File: src/rtl/cdb_arbiter_pkg.sv
// Shared constants and types for the CDB arbiter slice.
// Optional build macro: CDB_LSB_PRIO_EN (fixed LSB priority instead of round-robin).
package cdb_arbiter_pkg;

  localparam int ROB_W     = 4;  // width of a ROB entry tag
  localparam int CDB_DEPTH = 4;  // entries per source queue (power of 2, >= 2)
  localparam int CDB_PTR_W = 2;  // log2(CDB_DEPTH)

  typedef enum logic {
    CDB_SRC_ALU = 1'b0,
    CDB_SRC_LSB = 1'b1
  } cdb_src_e;

  typedef struct packed {
    logic [ROB_W-1:0] rob_entry;
    logic [31:0]      value;
  } cdb_entry_t;

  localparam int CDB_ENTRY_W = $bits(cdb_entry_t);

endpackage

File: src/rtl/cdb_arbiter_if.sv
// Producer-side push signals, queue back-pressure and the CDB broadcast.
// slave: the arbiter. master: the producers/consumers around it.
interface cdb_arbiter_if;
  import cdb_arbiter_pkg::*;

  logic             alu_ready;
  logic [ROB_W-1:0] alu_rob_entry;
  logic [31:0]      alu_value;
  logic             lsb_ready;
  logic [ROB_W-1:0] lsb_rob_entry;
  logic [31:0]      lsb_value;
  logic             alu_afull;
  logic             lsb_afull;
  logic             cdb_valid;
  logic [ROB_W-1:0] cdb_rob_entry;
  logic [31:0]      cdb_value;
  logic             cdb_src;
  logic             cdb_overflow;

  modport slave (
    input  alu_ready, alu_rob_entry, alu_value,
    input  lsb_ready, lsb_rob_entry, lsb_value,
    output alu_afull, lsb_afull,
    output cdb_valid, cdb_rob_entry, cdb_value, cdb_src, cdb_overflow
  );

  modport master (
    output alu_ready, alu_rob_entry, alu_value,
    output lsb_ready, lsb_rob_entry, lsb_value,
    input  alu_afull, lsb_afull,
    input  cdb_valid, cdb_rob_entry, cdb_value, cdb_src, cdb_overflow
  );

endinterface

File: src/rtl/cdb_arbiter_fifo.sv
// cdb_fifo: small per-source result queue. Pop frees a slot before a push
// in the same cycle, so a full queue still accepts a push when it is popped.
module cdb_fifo #(
  parameter int DEPTH = 4,
  parameter int PTR_W = 2,
  parameter int WIDTH = 36
) (
  input  logic             clk_in,
  input  logic             rst_in,
  input  logic             flush,
  input  logic             en,
  input  logic             push,
  input  logic [WIDTH-1:0] push_data,
  input  logic             pop,
  output logic [WIDTH-1:0] head_data,
  output logic             full,
  output logic             afull,
  output logic [PTR_W:0]   count
);

  localparam logic [PTR_W:0] FULL_C  = (PTR_W+1)'(DEPTH);
  localparam logic [PTR_W:0] AFULL_C = (PTR_W+1)'(DEPTH - 1);

  logic [WIDTH-1:0] mem [DEPTH];
  logic [PTR_W-1:0] head_ptr;
  logic [PTR_W-1:0] tail_ptr;
  logic             do_pop;
  logic             do_push;

  assign full    = (count == FULL_C);
  assign afull   = (count >= AFULL_C);
  assign do_pop  = en && pop && (count != '0);
  assign do_push = en && push && (!full || do_pop);

  // Pointer and occupancy bookkeeping; pointers wrap naturally at DEPTH.
  always_ff @(posedge clk_in) begin
    // NOTE: sequential state uses non-blocking assignments so every register samples pre-edge values.
    if (rst_in || flush) begin
      head_ptr <= '0;
      tail_ptr <= '0;
      count    <= '0;
    end else begin
      if (do_push) tail_ptr <= tail_ptr + 1'b1;
      if (do_pop)  head_ptr <= head_ptr + 1'b1;
      case ({do_push, do_pop})
        2'b10:   count <= count + 1'b1;
        2'b01:   count <= count - 1'b1;
        default: count <= count;
      endcase
    end
  end

  // Storage write at the tail.
  always_ff @(posedge clk_in) begin
    // NOTE: storage is not reset; validity is tracked by count, so stale data is never observed.
    if (do_push) mem[tail_ptr] <= push_data;
  end

  assign head_data = mem[head_ptr];

endmodule

File: src/rtl/cdb_arbiter.sv
// cdb_arbiter: drains the ALU and LSB result queues onto one registered CDB.
// Build option CDB_LSB_PRIO_EN: LSB queue always wins when nonempty;
// otherwise round-robin between the two queues, ALU winning the first tie.
module cdb_arbiter
  import cdb_arbiter_pkg::*;
(
  input  logic         clk_in,
  input  logic         rst_in,
  input  logic         rdy_in,
  input  logic         rob_clear_up,
  cdb_arbiter_if.slave bus
);

  logic                 clear;
  logic [CDB_PTR_W:0]   alu_count;
  logic [CDB_PTR_W:0]   lsb_count;
  logic                 alu_full;
  logic                 lsb_full;
  logic                 alu_ne;
  logic                 lsb_ne;
  cdb_entry_t           alu_head;
  cdb_entry_t           lsb_head;
  logic                 grant_lsb;
  cdb_src_e             grant_src;
  logic                 alu_pop;
  logic                 lsb_pop;
  logic                 overflow_evt;

  logic                 cdb_valid_q;
  cdb_entry_t           cdb_entry_q;
  cdb_src_e             cdb_src_q;
  logic                 overflow_q;

  assign clear = rst_in || rob_clear_up;

  cdb_fifo #(.DEPTH(CDB_DEPTH), .PTR_W(CDB_PTR_W), .WIDTH(CDB_ENTRY_W)) u_alu_q (
    .clk_in    (clk_in),
    .rst_in    (rst_in),
    .flush     (rob_clear_up),
    .en        (rdy_in),
    .push      (bus.alu_ready),
    .push_data ({bus.alu_rob_entry, bus.alu_value}),
    .pop       (alu_pop),
    .head_data (alu_head),
    .full      (alu_full),
    .afull     (bus.alu_afull),
    .count     (alu_count)
  );

  cdb_fifo #(.DEPTH(CDB_DEPTH), .PTR_W(CDB_PTR_W), .WIDTH(CDB_ENTRY_W)) u_lsb_q (
    .clk_in    (clk_in),
    .rst_in    (rst_in),
    .flush     (rob_clear_up),
    .en        (rdy_in),
    .push      (bus.lsb_ready),
    .push_data ({bus.lsb_rob_entry, bus.lsb_value}),
    .pop       (lsb_pop),
    .head_data (lsb_head),
    .full      (lsb_full),
    .afull     (bus.lsb_afull),
    .count     (lsb_count)
  );

  assign alu_ne = (alu_count != '0);
  assign lsb_ne = (lsb_count != '0);

`ifdef CDB_LSB_PRIO_EN
  // Fixed priority: the LSB queue wins whenever it holds an entry.
  always_comb begin
    grant_lsb = lsb_ne;
  end
`else
  cdb_src_e rr_last;

  // Round-robin: on a tie, grant the source that did not win last time.
  always_comb begin
    // NOTE: assign a default first so no path leaves the signal unassigned (no latch).
    grant_lsb = lsb_ne;
    if (alu_ne && lsb_ne) grant_lsb = (rr_last == CDB_SRC_ALU);
  end

  // Remember the last granted source; reset makes ALU win the first tie.
  always_ff @(posedge clk_in) begin
    if (clear) begin
      rr_last <= CDB_SRC_LSB;
    end else if (rdy_in && (alu_ne || lsb_ne)) begin
      rr_last <= grant_src;
    end
  end
`endif

  assign grant_src = grant_lsb ? CDB_SRC_LSB : CDB_SRC_ALU;
  assign alu_pop   = rdy_in && alu_ne && !grant_lsb;
  assign lsb_pop   = rdy_in && grant_lsb;

  // A push into a full queue that is not being popped this cycle is lost.
  assign overflow_evt = rdy_in && ((bus.alu_ready && alu_full && !alu_pop) ||
                                   (bus.lsb_ready && lsb_full && !lsb_pop));

  // Registered broadcast of the granted head plus the sticky overflow flag.
  always_ff @(posedge clk_in) begin
    if (clear) begin
      cdb_valid_q <= 1'b0;
      cdb_entry_q <= '0;
      cdb_src_q   <= CDB_SRC_ALU;
      overflow_q  <= 1'b0;
    end else if (rdy_in) begin
      if (alu_ne || lsb_ne) begin
        cdb_valid_q <= 1'b1;
        cdb_entry_q <= grant_lsb ? lsb_head : alu_head;
        cdb_src_q   <= grant_src;
      end else begin
        cdb_valid_q <= 1'b0;
      end
      if (overflow_evt) overflow_q <= 1'b1;
    end
  end

  assign bus.cdb_valid     = cdb_valid_q;
  assign bus.cdb_rob_entry = cdb_entry_q.rob_entry;
  assign bus.cdb_value     = cdb_entry_q.value;
  assign bus.cdb_src       = cdb_src_q;
  assign bus.cdb_overflow  = overflow_q;

endmodule

File: src/flat_wrapper.sv
// flat-port wrapper written by rule: the top's interface ports become plain ports
module cdb_arbiter_flat import cdb_arbiter_pkg::*;
  (clk_in, rst_in, rdy_in, rob_clear_up, bus_alu_ready, bus_alu_rob_entry, bus_alu_value, bus_lsb_ready, bus_lsb_rob_entry, bus_lsb_value, bus_alu_afull, bus_lsb_afull, bus_cdb_valid, bus_cdb_rob_entry, bus_cdb_value, bus_cdb_src, bus_cdb_overflow);
  cdb_arbiter_if bus_i ();
  input  logic clk_in;
  input  logic rst_in;
  input  logic rdy_in;
  input  logic rob_clear_up;
  input wire logic [$bits(bus_i.alu_ready)-1:0] bus_alu_ready;
  input wire logic [$bits(bus_i.alu_rob_entry)-1:0] bus_alu_rob_entry;
  input wire logic [$bits(bus_i.alu_value)-1:0] bus_alu_value;
  input wire logic [$bits(bus_i.lsb_ready)-1:0] bus_lsb_ready;
  input wire logic [$bits(bus_i.lsb_rob_entry)-1:0] bus_lsb_rob_entry;
  input wire logic [$bits(bus_i.lsb_value)-1:0] bus_lsb_value;
  output wire logic [$bits(bus_i.alu_afull)-1:0] bus_alu_afull;
  output wire logic [$bits(bus_i.lsb_afull)-1:0] bus_lsb_afull;
  output wire logic [$bits(bus_i.cdb_valid)-1:0] bus_cdb_valid;
  output wire logic [$bits(bus_i.cdb_rob_entry)-1:0] bus_cdb_rob_entry;
  output wire logic [$bits(bus_i.cdb_value)-1:0] bus_cdb_value;
  output wire logic [$bits(bus_i.cdb_src)-1:0] bus_cdb_src;
  output wire logic [$bits(bus_i.cdb_overflow)-1:0] bus_cdb_overflow;
  assign bus_i.alu_ready = bus_alu_ready;
  assign bus_i.alu_rob_entry = bus_alu_rob_entry;
  assign bus_i.alu_value = bus_alu_value;
  assign bus_i.lsb_ready = bus_lsb_ready;
  assign bus_i.lsb_rob_entry = bus_lsb_rob_entry;
  assign bus_i.lsb_value = bus_lsb_value;
  assign bus_alu_afull = bus_i.alu_afull;
  assign bus_lsb_afull = bus_i.lsb_afull;
  assign bus_cdb_valid = bus_i.cdb_valid;
  assign bus_cdb_rob_entry = bus_i.cdb_rob_entry;
  assign bus_cdb_value = bus_i.cdb_value;
  assign bus_cdb_src = bus_i.cdb_src;
  assign bus_cdb_overflow = bus_i.cdb_overflow;
  cdb_arbiter u_core (.clk_in(clk_in), .rst_in(rst_in), .rdy_in(rdy_in), .rob_clear_up(rob_clear_up), .bus(bus_i));
endmodule
File: config.mk
export PLATFORM = asap7
export DESIGN_NAME = cdb_arbiter_flat
export DESIGN_NICKNAME = d
export VERILOG_FILES = /design/src/rtl/cdb_arbiter_pkg.sv /design/src/rtl/cdb_arbiter_if.sv /design/src/rtl/cdb_arbiter_fifo.sv /design/src/rtl/cdb_arbiter.sv /design/src/flat_wrapper.sv
export SDC_FILE = /design/constraint.sdc
export NUM_CORES = 1
export LEC_CHECK = 0
export BUFFER_PORTS_ARGS = -buffer_cell BUFx2_ASAP7_75t_R
export CAP_MARGIN = 20
export CORE_UTILIZATION = 35
export CORNER = BC
export CTS_CLUSTER_SIZE = 24
export DETAILED_ROUTE_END_ITERATION = 10
export PLACE_DENSITY_LB_ADDON = 0.05
export SLEW_MARGIN = 25
export SYNTH_ARGS = -nofsm -noshare
export SYNTH_HDL_FRONTEND = slang
export SYNTH_SLANG_ARGS = --single-unit
File: constraint.sdc
# times in ps, capacitances in fF
create_clock -name clk_in -period 490 [get_ports clk_in]
set_input_delay 49 -clock clk_in [delete_from_list [all_inputs] [get_ports clk_in]]
set_output_delay 49 -clock clk_in [all_outputs]
set_load 2 [all_outputs]
File: asap7_excerpts/config.mk
# From asap7/config.mk (excerpt)
# The design's config.mk overrides what is set with ?=.
export DONT_USE_CELLS          = *x1p*_ASAP7* *xp*_ASAP7*
export DONT_USE_CELLS          += SDF* ICG*
export IO_PLACER_H             ?= M4
export IO_PLACER_V             ?= M5
export MIN_ROUTING_LAYER       ?= M2
export MIN_CLK_ROUTING_LAYER   ?= M4
export MAX_ROUTING_LAYER       ?= M7
File: asap7_excerpts/tech.lef
# From asap7/lef/asap7_tech_1x_201209.lef (excerpt)
LAYER M2
  TYPE ROUTING ;
  DIRECTION HORIZONTAL ;
  WIDTH 0.018 ;
  PITCH 0.045 0.036 ;
END M2
LAYER M3
  TYPE ROUTING ;
  DIRECTION VERTICAL ;
  PITCH 0.036 ;
  WIDTH 0.018 ;
END M3
LAYER M4
  TYPE ROUTING ;
  DIRECTION HORIZONTAL ;
  PITCH 0.048 ;
  WIDTH 0.024 ;
END M4
LAYER M5
  TYPE ROUTING ;
  DIRECTION VERTICAL ;
  PITCH 0.048 ;
  WIDTH 0.024 ;
END M5
LAYER M6
  TYPE ROUTING ;
  DIRECTION HORIZONTAL ;
  PITCH 0.064 ;
  WIDTH 0.032 ;
END M6
LAYER M7
  TYPE ROUTING ;
  DIRECTION VERTICAL ;
  PITCH 0.064 ;
  WIDTH 0.032 ;
  TYPE ROUTING ;
  DIRECTION VERTICAL ;
END M7
# From asap7/lef/asap7sc7p5t_28_R_1x_220121a.lef (excerpt)
SITE asap7sc7p5t
  CLASS CORE ;
  SIZE 0.054 BY 0.270 ;
END asap7sc7p5t
File: asap7_excerpts/setRC.tcl
# From asap7/setRC.tcl (excerpt)
# Resistance in kohm and capacitance in fF, per um of wire. Final timing uses extracted values instead.
set_layer_rc -layer M2 -resistance 4.62311E-02 -capacitance 1.84542E-01
set_layer_rc -layer M3 -resistance 3.63251E-02 -capacitance 1.53955E-01
set_layer_rc -layer M4 -resistance 2.03083E-02 -capacitance 1.89434E-01
set_layer_rc -layer M5 -resistance 1.93005E-02 -capacitance 1.71593E-01
set_layer_rc -layer M6 -resistance 1.18619E-02 -capacitance 1.76146E-01
set_layer_rc -layer M7 -resistance 1.25311E-02 -capacitance 1.47030E-01
set_wire_rc -signal -resistance 3.23151E-02 -capacitance 1.73323E-01
set_wire_rc -clock -resistance 5.13971E-02 -capacitance 1.44549E-01
File: asap7_excerpts/cells.lib
/* Parts of the Liberty data used for synthesis and timing (excerpt, values as in the source).
   Cells: for some kinds of gate, the type with the most instances after synthesis (run 1). Some
   cells of the worst setup path after synthesis (run 1) are included. Delay tables are given for
   some arcs of that path. Units and nominal conditions, the same in each file, are given once.
   Everything else is left out. */
/* asap7/lib/NLDM/asap7sc7p5t_AO_RVT_FF_nldm_211120.lib.gz */
library (asap7sc7p5t_AO_RVT_FF_nldm_211120) {
  delay_model : table_lookup;
  capacitive_load_unit (1,ff);
  leakage_power_unit : "1pW";
  time_unit : "1ps";
  voltage_unit : "1V";
  input_threshold_pct_fall : 50;
  input_threshold_pct_rise : 50;
  nom_temperature : 0;
  nom_voltage : 0.77;
  output_threshold_pct_fall : 50;
  output_threshold_pct_rise : 50;
  slew_lower_threshold_pct_fall : 10;
  slew_lower_threshold_pct_rise : 10;
  slew_upper_threshold_pct_fall : 90;
  slew_upper_threshold_pct_rise : 90;
  operating_conditions (PVT_0P77V_0C) {
    process : 1;
    temperature : 0;
    voltage : 0.77;
  }
  lu_table_template (delay_template_7x7_x1) {
    variable_1 : input_net_transition;
    variable_2 : total_output_net_capacitance;
  }
  cell (AO21x2_ASAP7_75t_R) {
    area : 0.10206;
    pin (Y) {
      direction : output;
      function : "(A1 * A2) + (B)";
      max_capacitance : 92.16;
      timing () {
        related_pin : "A2";
        timing_sense : positive_unate;
        timing_type : combinational;
        cell_rise (delay_template_7x7_x1) {
          index_1 ("5, 10, 20, 40, 80, 160, 320");
          index_2 ("1.44, 2.88, 5.76, 11.52, 23.04, 46.08, 92.16");
          values ( \
            "15.0702, 17.6039, 21.9583, 29.8937, 45.2308, 75.6512, 136.405", \
            "16.5757, 19.0694, 23.4483, 31.4018, 46.6684, 77.0979, 137.851", \
            "19.1779, 21.6981, 26.057, 33.9967, 49.3432, 79.7698, 140.532", \
            "22.9414, 25.502, 29.9545, 37.9342, 53.3079, 83.7399, 144.506", \
            "27.7747, 30.4032, 34.8592, 42.9282, 58.3882, 88.8906, 149.673", \
            "33.9105, 36.7729, 41.346, 49.4267, 64.6809, 95.2484, 156.081", \
            "41.2104, 44.4412, 49.3897, 57.6921, 73.0892, 103.37, 164.332" \
          );
        }
      }
    }
    pin (A1) {
      direction : input;
      capacitance : 0.619635;
    }
    pin (A2) {
      direction : input;
      capacitance : 0.635558;
    }
    pin (B) {
      direction : input;
      capacitance : 0.635811;
    }
  }
}
/* asap7/lib/NLDM/asap7sc7p5t_INVBUF_RVT_FF_nldm_220122.lib.gz */
library (asap7sc7p5t_INVBUF_RVT_FF_nldm_211120) {
  lu_table_template (delay_template_7x7_x1) {
    variable_1 : input_net_transition;
    variable_2 : total_output_net_capacitance;
  }
  cell (BUFx12f_ASAP7_75t_R) {
    area : 0.26244;
    pin (Y) {
      direction : output;
      function : "A";
      max_capacitance : 368.64;
      timing () {
        related_pin : "A";
        timing_sense : positive_unate;
        timing_type : combinational;
        cell_rise (delay_template_7x7_x1) {
          index_1 ("5, 10, 20, 40, 80, 160, 320");
          index_2 ("5.76, 11.52, 23.04, 46.08, 92.16, 184.32, 368.64");
          values ( \
            "11.7695, 13.6289, 16.8438, 22.693, 33.9706, 56.3319, 100.961", \
            "13.2901, 15.1454, 18.3575, 24.2125, 35.4957, 57.8589, 102.44", \
            "15.7783, 17.655, 20.8807, 26.7487, 38.0435, 60.4112, 105.031", \
            "19.1883, 21.0962, 24.3763, 30.2871, 41.639, 64.019, 108.627", \
            "23.5832, 25.5927, 28.9187, 34.8112, 46.1412, 68.6625, 113.301", \
            "29.0419, 31.2327, 34.75, 40.7354, 52.1633, 74.497, 118.995", \
            "35.1259, 37.5945, 41.4923, 47.8605, 59.261, 81.5759, 126.105" \
          );
        }
      }
    }
    pin (A) {
      direction : input;
      capacitance : 2.60175;
    }
  }
  cell (INVx1_ASAP7_75t_R) {
    area : 0.04374;
    leakage_power () {
      value : 32.6162;
    }
    pin (Y) {
      direction : output;
      function : "!A";
      max_capacitance : 46.08;
    }
    pin (A) {
      direction : input;
      capacitance : 0.683716;
    }
  }
}
/* asap7/lib/NLDM/asap7sc7p5t_OA_RVT_FF_nldm_211120.lib.gz */
library (asap7sc7p5t_OA_RVT_FF_nldm_211120) {
  cell (OA21x2_ASAP7_75t_R) {
    area : 0.10206;
    leakage_power () {
      value : 118.393;
    }
    pin (Y) {
      direction : output;
      function : "(A1 * B) + (A2 * B)";
      max_capacitance : 92.16;
    }
    pin (A1) {
      direction : input;
      capacitance : 0.618357;
    }
    pin (A2) {
      direction : input;
      capacitance : 0.64849;
    }
    pin (B) {
      direction : input;
      capacitance : 0.636321;
    }
  }
}
/* asap7/lib/NLDM/asap7sc7p5t_SIMPLE_RVT_FF_nldm_211120.lib.gz */
library (asap7sc7p5t_SIMPLE_RVT_FF_nldm_250407) {
  cell (NAND2x1_ASAP7_75t_R) {
    area : 0.08748;
    cell_leakage_power : 73.0228;
    leakage_power () {
      value : 73.0228;
    }
    pin (Y) {
      direction : output;
      function : "(!A) + (!B)";
      max_capacitance : 46.08;
    }
    pin (A) {
      direction : input;
      capacitance : 1.07898;
    }
    pin (B) {
      direction : input;
      capacitance : 1.08055;
    }
  }
  cell (NOR2x1_ASAP7_75t_R) {
    area : 0.08748;
    cell_leakage_power : 45.8729;
    leakage_power () {
      value : 45.8729;
    }
    pin (Y) {
      direction : output;
      function : "(!A * !B)";
      max_capacitance : 46.08;
    }
    pin (A) {
      direction : input;
      capacitance : 1.08944;
    }
    pin (B) {
      direction : input;
      capacitance : 1.10419;
    }
  }
}
/* asap7/lib/NLDM/asap7sc7p5t_SEQ_RVT_FF_nldm_220123.lib */
library (asap7sc7p5t_SEQ_RVT_FF_nldm_220123) {
  cell (DFFHQNx1_ASAP7_75t_R) {
    area : 0.2916;
    leakage_power () {
      value : 150.698;
    }
    pin (QN) {
      direction : output;
      function : "IQN";
      max_capacitance : 46.08;
    }
    pin (CLK) {
      direction : input;
      capacitance : 0.52201;
    }
    pin (D) {
      direction : input;
      capacitance : 0.62135;
    }
    ff (IQN,IQNN) {
      clocked_on : "CLK";
      next_state : "!D";
    }
  }
}
# Word-level counts from Yosys, hierarchy flattened
# Memory sizes are Yosys's and may differ from the RTL's. A register that Yosys moved wholly into a read port is not among the register bits.
# Cells that the tools add are included.
# Widths: inputs -> output; s select.
# totals
rom_bits	0
ram_bits	288
wordCells	79
out_inout_bits	41
regBits	54
latch_bits	0
mem_count	2
# op_classes
n_eq_ne	6
n_mux	14
reduce_logical	34
bitwise	1
n_div	0
n_shift	0
magnitude_cmp	2
add_sub_neg	8
mul	0
# memory_table
name	words	width	read_ports	rd_clocked_by_memory_dff	wr	line_no	source
u_core.u_alu_q.mem	4	36	1	1	1	cdb_arbiter_fifo.sv:24	logic [WIDTH-1:0] mem [DEPTH];
u_core.u_lsb_q.mem	4	36	1	1	1	cdb_arbiter_fifo.sv:24	
# ops
operator	n
$mux 36	1
$logic_and 1x1->1	18
$pmux 3 s2	2
$add 2x1->2 const B	4
$mux 2	4
$mux 1	7
$add 3x1->3 const B	2
$eq 3x3->1 const B	2
$ge 3x2->1 const B	2
$reduce_bool 3->1	2
$sub 3x1->3 const B	2
$logic_not 1->1	5
$logic_or 1x1->1	5
$eq 2x1->1 const B	2
$eq 2x2->1 const B	2
$reduce_and 2->1	2
$reduce_bool 2->1	2
$not 1->1	1

# Logic depth before layout (Yosys ltp)
# Gate-level depths: netlist (run 1).
# logic_depth
ltp_word	11
depth_mapped	8
mapped_depth_nobuf	5

# Cells and area by module
# Synthesis (run 1) repeated with hierarchy kept, for this count alone.
# unflattened
hier_cells	1880
hier_area_um2	245.746
# by_module_without_submodules
mod	cells_each	seq_area_each_um2	area_each_um2	instances
cdb_fifo	844	44.615	107.761	2
cdb_arbiter	192	11.664	30.224	1

# Least setup slack after synthesis (run 1)
# OpenSTA, ideal clock, no wires.
# synth_path
path_kind	register -> register
start	register u_core.rr_last
end	memory u_core.u_lsb_q.mem[0][10]
path_stages_with_launch	7
setup_ps	15.0
t_arrival_ps	181.7
path_slack_ps	293.3
path_cell_list	DFFHQNx1 > AO31x2 > OA31x2 > AND3x2 > BUFx12f > BUFx3 > AO21x2
# synth_via
elab_chain_cells	9
# synth_lines
element	line_no	source
start, declared	cdb_arbiter.sv:73	cdb_src_e rr_last;
start signal, assigned	cdb_arbiter.sv:87	rr_last <= grant_src;
$not 1->1	cdb_arbiter.sv:79	if (alu_ne && lsb_ne) grant_lsb = (rr_last == CDB_SRC_ALU);
$mux 1	cdb_arbiter.sv:79	
$logic_and 1x1->1	cdb_arbiter.sv:94	assign lsb_pop = rdy_in && grant_lsb;
$logic_and 1x1->1 (2 in a row)	cdb_arbiter_fifo.sv:32	assign do_pop = en && pop && (count != '0);
$logic_or 1x1->1	cdb_arbiter_fifo.sv:33	assign do_push = en && push && (!full || do_pop);
$logic_and 1x1->1	cdb_arbiter_fifo.sv:33	
$mux 1	cdb_arbiter_fifo.sv:56	if (do_push) mem[tail_ptr] <= push_data;
$mux 1 (implied by the code)	cdb_arbiter_fifo.sv:56	
end, declared	cdb_arbiter_fifo.sv:24	
# No other way between the ends.

# Worst setup path after layout (run 1)
# layout_path
start	register u_core.u_alu_q.count[0]
end	memory u_core.u_alu_q.mem[2][10]
# layout_via
elab_chain_cells	11
elab_cells_between_ends	14
# layout_lines
element	line_no	source
start, declared	cdb_arbiter_fifo.sv:18	output logic [PTR_W:0] count
start signal, assigned	cdb_arbiter_fifo.sv:46	2'b10: count <= count + 1'b1;
start signal, assigned	cdb_arbiter_fifo.sv:47	2'b01: count <= count - 1'b1;
start signal, assigned	cdb_arbiter_fifo.sv:48	default: count <= count;
$reduce_bool 3->1	cdb_arbiter_fifo.sv:32, cdb_arbiter.sv:64	
$logic_and 1x1->1	cdb_arbiter.sv:79	
$mux 1	cdb_arbiter.sv:79	
$logic_not 1->1	cdb_arbiter.sv:93	assign alu_pop = rdy_in && alu_ne && !grant_lsb;
$logic_and 1x1->1	cdb_arbiter.sv:93	
$logic_and 1x1->1 (2 in a row)	cdb_arbiter_fifo.sv:32	
$logic_or 1x1->1 (*)	cdb_arbiter_fifo.sv:33	
$logic_and 1x1->1 (*)	cdb_arbiter_fifo.sv:33	
$mux 1 (*)	cdb_arbiter_fifo.sv:56	
$mux 1 (implied by the code) (*)	cdb_arbiter_fifo.sv:56	
end, declared	cdb_arbiter_fifo.sv:24	
# Mark *: on every way between the ends. The rest lies on a longest branch, timed or not.

# Use of the excerpt's cells after synthesis (run 1)
# synth_cells_by_type
cell_type	n	total_area_um2
DFFHQNx1	346	100.894
NAND2x1	296	25.894
INVx1	196	8.573
NOR2x1	150	13.122
OA21x2	146	14.901
AO21x2	126	12.860
BUFx12f	18	4.724
other types (26)	461	47.312
total	1739	228.279

# Cell delays on the worst setup path before layout (run 1)
# OpenSTA, ideal clock, no wires.
# synth_launch
path_kind	register -> register
launch_clock_arrival_ps	0.0
# synth_path_arcs
cell_type	arc	edges	input_slew_ps	output_load_fF	cell_delay_ps	out_arrival_ps
DFFHQNx1	CLK->QN	rise->rise	0.0	4.98	47.6	47.6
AO31x2	B->Y	rise->rise	37.6	4.71	31.8	79.4
OA31x2	A3->Y	rise->rise	19.8	2.93	25.2	104.6
AND3x2	C->Y	rise->rise	14.2	2.60	24.4	129.1
BUFx12f	A->Y	rise->rise	14.3	14.70	17.1	146.2
BUFx3	A->Y	rise->rise	12.4	6.35	18.9	165.0
AO21x2	A2->Y	rise->rise	15.9	0.62	16.7	181.7
# synth_path_end
t_arrival_ps	181.7
required_ps	475.0
path_slack_ps	293.3

==> results of run 1 <==
## path summary, 6_finish.rpt
kind / slack, ps / startpoint / end / cells after the start
worst max-delay path: 181 / u_core.u_alu_q.count[0] / u_core.u_alu_q.mem[2][10] / 6
worst min-delay path: 6 / bus_lsb_value[1] / u_core.u_lsb_q.mem[2][1] / 3
worst max register to register: 181 / u_core.u_alu_q.count[0] / u_core.u_alu_q.mem[2][10] / 6
worst min register to register: 43 / u_core.bus.cdb_value[16] / u_core.bus.cdb_value[16] / 2
## logic make-up (layout without fill, tap and decap cells)
logic type / Yosys count / after routing
flip-flops: 346 / 346
buffers and inverters: 325 / 443
AO/OA/AOI/OAI: 489 / 489
AND/OR/NAND/NOR: 572 / 572
XOR/XNOR: 7 / 7
## power breakdown
| group | internal, mW | switching, mW | total (mW) |
|---|---|---|---|
| Clock | 0.471 | 0.382 | 0.854 |
| Sequential | 1.27 | 0.110 | 1.38 |
| Combinational | 0.311 | 0.176 | 0.487 |
## cell type report
type	count	area, µm²	share of cell area
clock buffer	36	8.46	0.0344
tap	236	6.88	0.0280
multi-input combinational	1068	105	0.427
timing repair buffer	211	16.1	0.0656
inverter	196	8.57	0.0349
sequential	346	101	0.410
## synthesized netlist by cell type (6+ instances only)
cell type	instances	area (µm²)
OR4x1	6	0.612
BUFx12f	18	4.72
NOR2x1	150	13.1
OR3x1	81	7.09
AO21x2	126	12.9
XNOR2x2	6	0.962
OA21x2	146	14.9
BUFx6f	12	1.75
INVx1	196	8.57
OAI21x1	6	0.700
AO32x1	37	4.32
BUFx2	69	5.03
AO21x1	23	2.01
DFFHQNx1	346	101
AND3x1	8	0.700
AND2x2	18	1.57
OA211x2	145	16.9
NAND2x1	296	25.9
BUFx3	26	2.27
## tightest hold or removal path: stages
cell and delay [ps]:
BUFx2 10, BUFx2 15, OA21x2 17
## registers in the layout, indices dropped and copies added, names as in the netlist, 2 cells and up, named ones only
name / count
u_core.u_alu_q.mem: 144
u_core.u_lsb_q.mem: 144
u_core.bus.cdb_value: 32
u_core.bus.cdb_rob_entry: 4
u_core.u_alu_q.count: 3
u_core.u_lsb_q.count: 3
u_core.u_alu_q.head_ptr: 2
u_core.u_alu_q.tail_ptr: 2
u_core.u_lsb_q.head_ptr: 2
u_core.u_lsb_q.tail_ptr: 2
## routing by layer
layer,vias up,GRT usage
M6,0,0
M7,-,0
M5,0,0.0125
M4,115,0.0117
M1,5950,-
M2,8247,0.202
M3,495,0.142
## what timing repair did
action,in CTS,in global routing
gates resized for setup,0,0
hold buffers,72,1
hold endpoints to repair,276,2
==> impl_metrics.tcl, run 1 <==
set metrics [dict create \
    status "completed" \
    clock_latency_ps 69 \
    rsz0062_at_grt "no" \
    worst_pin_slew_ps 190 \
    port_buffers 118 \
    drc 0 \
    setup_ws_ps 181 \
    start_kind "flop" \
    slew_violations 0 \
    powerDensity_nw_per_um2 11100 \
    final.setup_skew_ps 7.53 \
    hold_ws_ps 5.51 \
    cts_tree "built" \
    place.gp.congestion 0.532 \
    drtAntennaViolNets 0 \
    postCtsSetupBuffers 0 \
    yosysWarnings 1 \
    grt_pass1_vias 13100 \
    drtIter0Drc 349 \
    synth_comb_area_leader "compound AO/OA/AOI/OAI gates" \
    final.setup.tns_ps 0 \
    grt_pass1_wl_um 7330 \
    m4WireLength_um 218 \
    m2_length_um 2320 \
    crit_slowest_cell "OR4x2" \
    dp.cells 1984 \
    cts_made_buffers 20 \
    synthXorXnorAreaFrac 0.00492 \
    num_vias 14800 \
    wl_per_cell_um 2.31 \
    synth_area_um2 228 \
    cp-end-kind "flop" \
    top_layer "M5" \
    rows 94 \
    fmax_mhz 3240 \
    num-fill-cells 3167 \
    ys_seq_area_frac 0.442 \
    cp.arrival_ps 368 \
    initial_utilization 0.353 \
    crit_required_ps 549 \
    layout_commonest_cell "DFFHQNx1" \
    routed_wl_um 4840 \
    cts.sink_count 346 \
    min_path_type "primary input to flop" \
    h-tree-depth 1 \
    synthCells 1739 \
    path_clk_slew_ps 18 \
    dp_slack_ps 191 \
    min_period_over_period 0.631 \
    final_cell_count_no_fill 2093 \
    path_delay_family "simple AND/OR/NAND/NOR gates" \
    drtPass1Iterations 4 \
    ioPinCount 119 \
    grt_max_degree 73 \
    path_cells "AND2x2 > AND4x2 > OR4x2 > BUFx6f > NAND2x1 > OA21x2" \
    synth_compound_area_frac 0.231 \
    synth_fp_nets 1817 \
    track_usage 0.0754 \
    cp_max_fo 43 \
    post-route-min-period_ps 309 \
    maxSlewHeadroom 0.407 \
    antennaDiodeCount 0 \
    fin_area_um2 246 \
    vias_per_cell 7.07 \
    critPathMaxStageDelay_ps 73 \
    overflow 0 \
    maxCapViolations 0 \
    hpwl_um 3100 \
    die_area_um2 758 \
    die_w_um 27.5 \
    wl_m3_um 2170 \
    finish.utilization 0.380 \
    yosys_most_used_dff "DFFHQNx1" \
    synth-seq-cells 346 \
    fp.dieH_um 27.5 \
    synth_fa_ha_area_frac 0 \
    core_um2 647 \
    ir_worst_vdd_v 0.00331 \
    synth-async-reset-ratio 0 \
    avgSynthCellArea_um2 0.131 \
    layout_common_cells "DFFHQNx1 (344), NAND2x1 (296), BUFx2 (199)" \
    clock_path_buffers 3 \
    cts_root_buf "BUFx8" \
    p_leak_nw 156 \
    area_growth_pct 7.75 \
    critPathKind "flop to flop" \
    place_area_um2 232 \
    drive_above_1_share 0.380 \
    cp_num_buf_inv 1 \
    yosys.cell_types.count 33 \
    hold_viol 0 \
    yosys.area_share.simple 0.222 \
    total_power_mw 2.72 \
    layout.nets 1921 \
    setup_viol 0 \
]
Note: power is estimated with default switching activity, not from simulation.
==> inputs of run 2 (changes only) <==
==> constraint.sdc (replaced) <==
# times in ps, capacitances in fF
create_clock -name clk_in -period 270 [get_ports clk_in]
set_input_delay 27 -clock clk_in [delete_from_list [all_inputs] [get_ports clk_in]]
set_output_delay 27 -clock clk_in [all_outputs]
set_load 2 [all_outputs]
==> impl_metrics.tcl, run 2 (synthesis results as in run 1) <==
set metrics [dict create \
    layout.nets 2165 \
    dp_slack_ps 39.6 \
    slew_violations 0 \
    cts_root_buf "BUFx8" \
    clock_latency_ps 71 \
    wl_m3_um 2360 \
    powerDensity_nw_per_um2 19100 \
    postCtsSetupBuffers 0 \
    ir_worst_vdd_v 0.00720 \
    drtAntennaViolNets 0 \
    p_comb_frac 0.194 \
    power_switching_mw 1.29 \
    layout_common_cells "BUFx2 (416), DFFHQNx1 (344), NAND2x1 (296)" \
    setup_viol 0 \
    drtPass1Iterations 4 \
    cts.sink_count 346 \
    wl_per_cell_um 2.17 \
    drc 0 \
    min_period_over_period 0.944 \
    crit_required_ps 329 \
    critPathKind "flop to flop" \
    core_um2 647 \
    track_usage 0.0792 \
    cts_made_buffers 21 \
    ioPinCount 119 \
    cts_tree "built" \
    m4WireLength_um 228 \
    num_vias 15600 \
    antennaDiodeCount 0 \
    p_sw_frac 0.255 \
    drive_above_1_share 0.452 \
    grt_max_degree 74 \
    num-fill-cells 3295 \
    start_kind "flop" \
    min_path_type "primary input to flop" \
    setup_ws_ps 15.2 \
    place.gp.congestion 0.530 \
    maxSlewHeadroom 0.483 \
    port_buffers 118 \
    maxCapViolations 0 \
    hold_viol 0 \
    cp.arrival_ps 314 \
    p_int_mw 3.77 \
    layout_commonest_cell "BUFx2" \
    fp.dieH_um 27.5 \
    path_cells "NAND3x2 > AND4x2 > OR4x2 > BUFx6f > NAND2x1 > OA21x2 > BUFx2" \
    cp-end-kind "flop" \
    p_leak_nw 171 \
    critPathMaxStageDelay_ps 64 \
    final.setup.tns_ps 0 \
    area_growth_pct 16.0 \
    routed_wl_um 5080 \
    post-route-min-period_ps 255 \
    grt_pass1_wl_um 7770 \
    p_clk_frac 0.309 \
    final.setup_skew_ps 9.23 \
    die_area_um2 758 \
    rows 94 \
    cp_num_buf_inv 2 \
    drtIter0Drc 315 \
    finish.utilization 0.409 \
    fmax_mhz 3920 \
    worst_pin_slew_ps 165 \
    path_clk_slew_ps 13 \
    initial_utilization 0.353 \
    overflow 0 \
    h-tree-depth 1 \
    m2_length_um 2370 \
    path_delay_family "simple AND/OR/NAND/NOR gates" \
    total_power_mw 5.06 \
    hold_ws_ps 5.21 \
    hpwl_um 3220 \
    cp_max_fo 40 \
    die_w_um 27.5 \
    p_seq_frac 0.496 \
    crit_slowest_cell "DFFHQNx1" \
    vias_per_cell 6.68 \
    status "completed" \
    grt_pass1_vias 14500 \
    clock_path_buffers 3 \
    rsz0062_at_grt "no" \
]
-- run 2: cell types whose count changed in the layout (fill, tap and decap cells not counted), moves of 3 or more --
cell    change
BUFx2     +217
BUFx6f     +11
BUFx3      +10
BUFx12      +3
-- run 2: layout make-up --
class	count	area [µm²]	share of cell area
Multi-Input combinational cell	1068	105	0.397
Sequential cell	346	101	0.381
Timing Repair Buffer	454	34.8	0.131
Inverter	196	8.57	0.0324
Clock buffer	31	7.80	0.0295
Tap cell	236	6.88	0.0260
Clock inverter	7	0.758	0.00286
-- run 2: power groups by stage --
stage               combinational [mW]  clock, mW  sequential [mW]
floorplan                        0.775          0             2.56
global placement                 0.863          0             2.58
detailed placement               0.867          0             2.57
CTS                              0.985       1.59             2.51
global route                      1.03       1.64             2.52
finish                           0.983       1.56             2.51
-- run 2: path summary, 6_finish.rpt --
path                              start                   endpoint  cells past startpoint  slack (ps)
max             u_core.u_lsb_q.count[2]   u_core.u_alu_q.mem[2][2]                      7          15
min reg2reg  u_core.u_alu_q.head_ptr[1]                       flop                      2          41
min                   bus_alu_value[30]  u_core.u_alu_q.mem[3][30]                      4           5
max reg2reg     u_core.u_lsb_q.count[2]   u_core.u_alu_q.mem[2][2]                      7          15
-- run 2: stage by stage --
stage	std cells	instance area [µm²]
4_1_cts	2338	265
6_report	2338	265
3_5_place_dp	2005	235
3_3_place_gp	2005	235
5_1_grt	2338	265
2_1_floorplan	1739	228
-- run 2: worst register-to-register path, stage by stage (launching register included) --
cell and delay, ps:
DFFHQNx1 64, NAND3x2 20, AND4x2 25, OR4x2 38, BUFx6f 24, NAND2x1 40
OA21x2 18, BUFx2 13
-- run 2: timing repair --
action | in CTS | in global routing
resized for setup | 0 | 0
setup endpoints to repair | 0 | 0
endpoints found under the hold margin | 298 | 0
hold buffers | 295 | 0
-- run 2: per-layer routing --
layer  track usage  vias to the layer above  share of wire
M1               -                     6439              -
M2           0.198                     8640           0.47
M3           0.159                      433           0.46
M4          0.0135                      116          0.045
M5          0.0136                        0          0.024
M6               0                        0              0
M7               0                        -              0
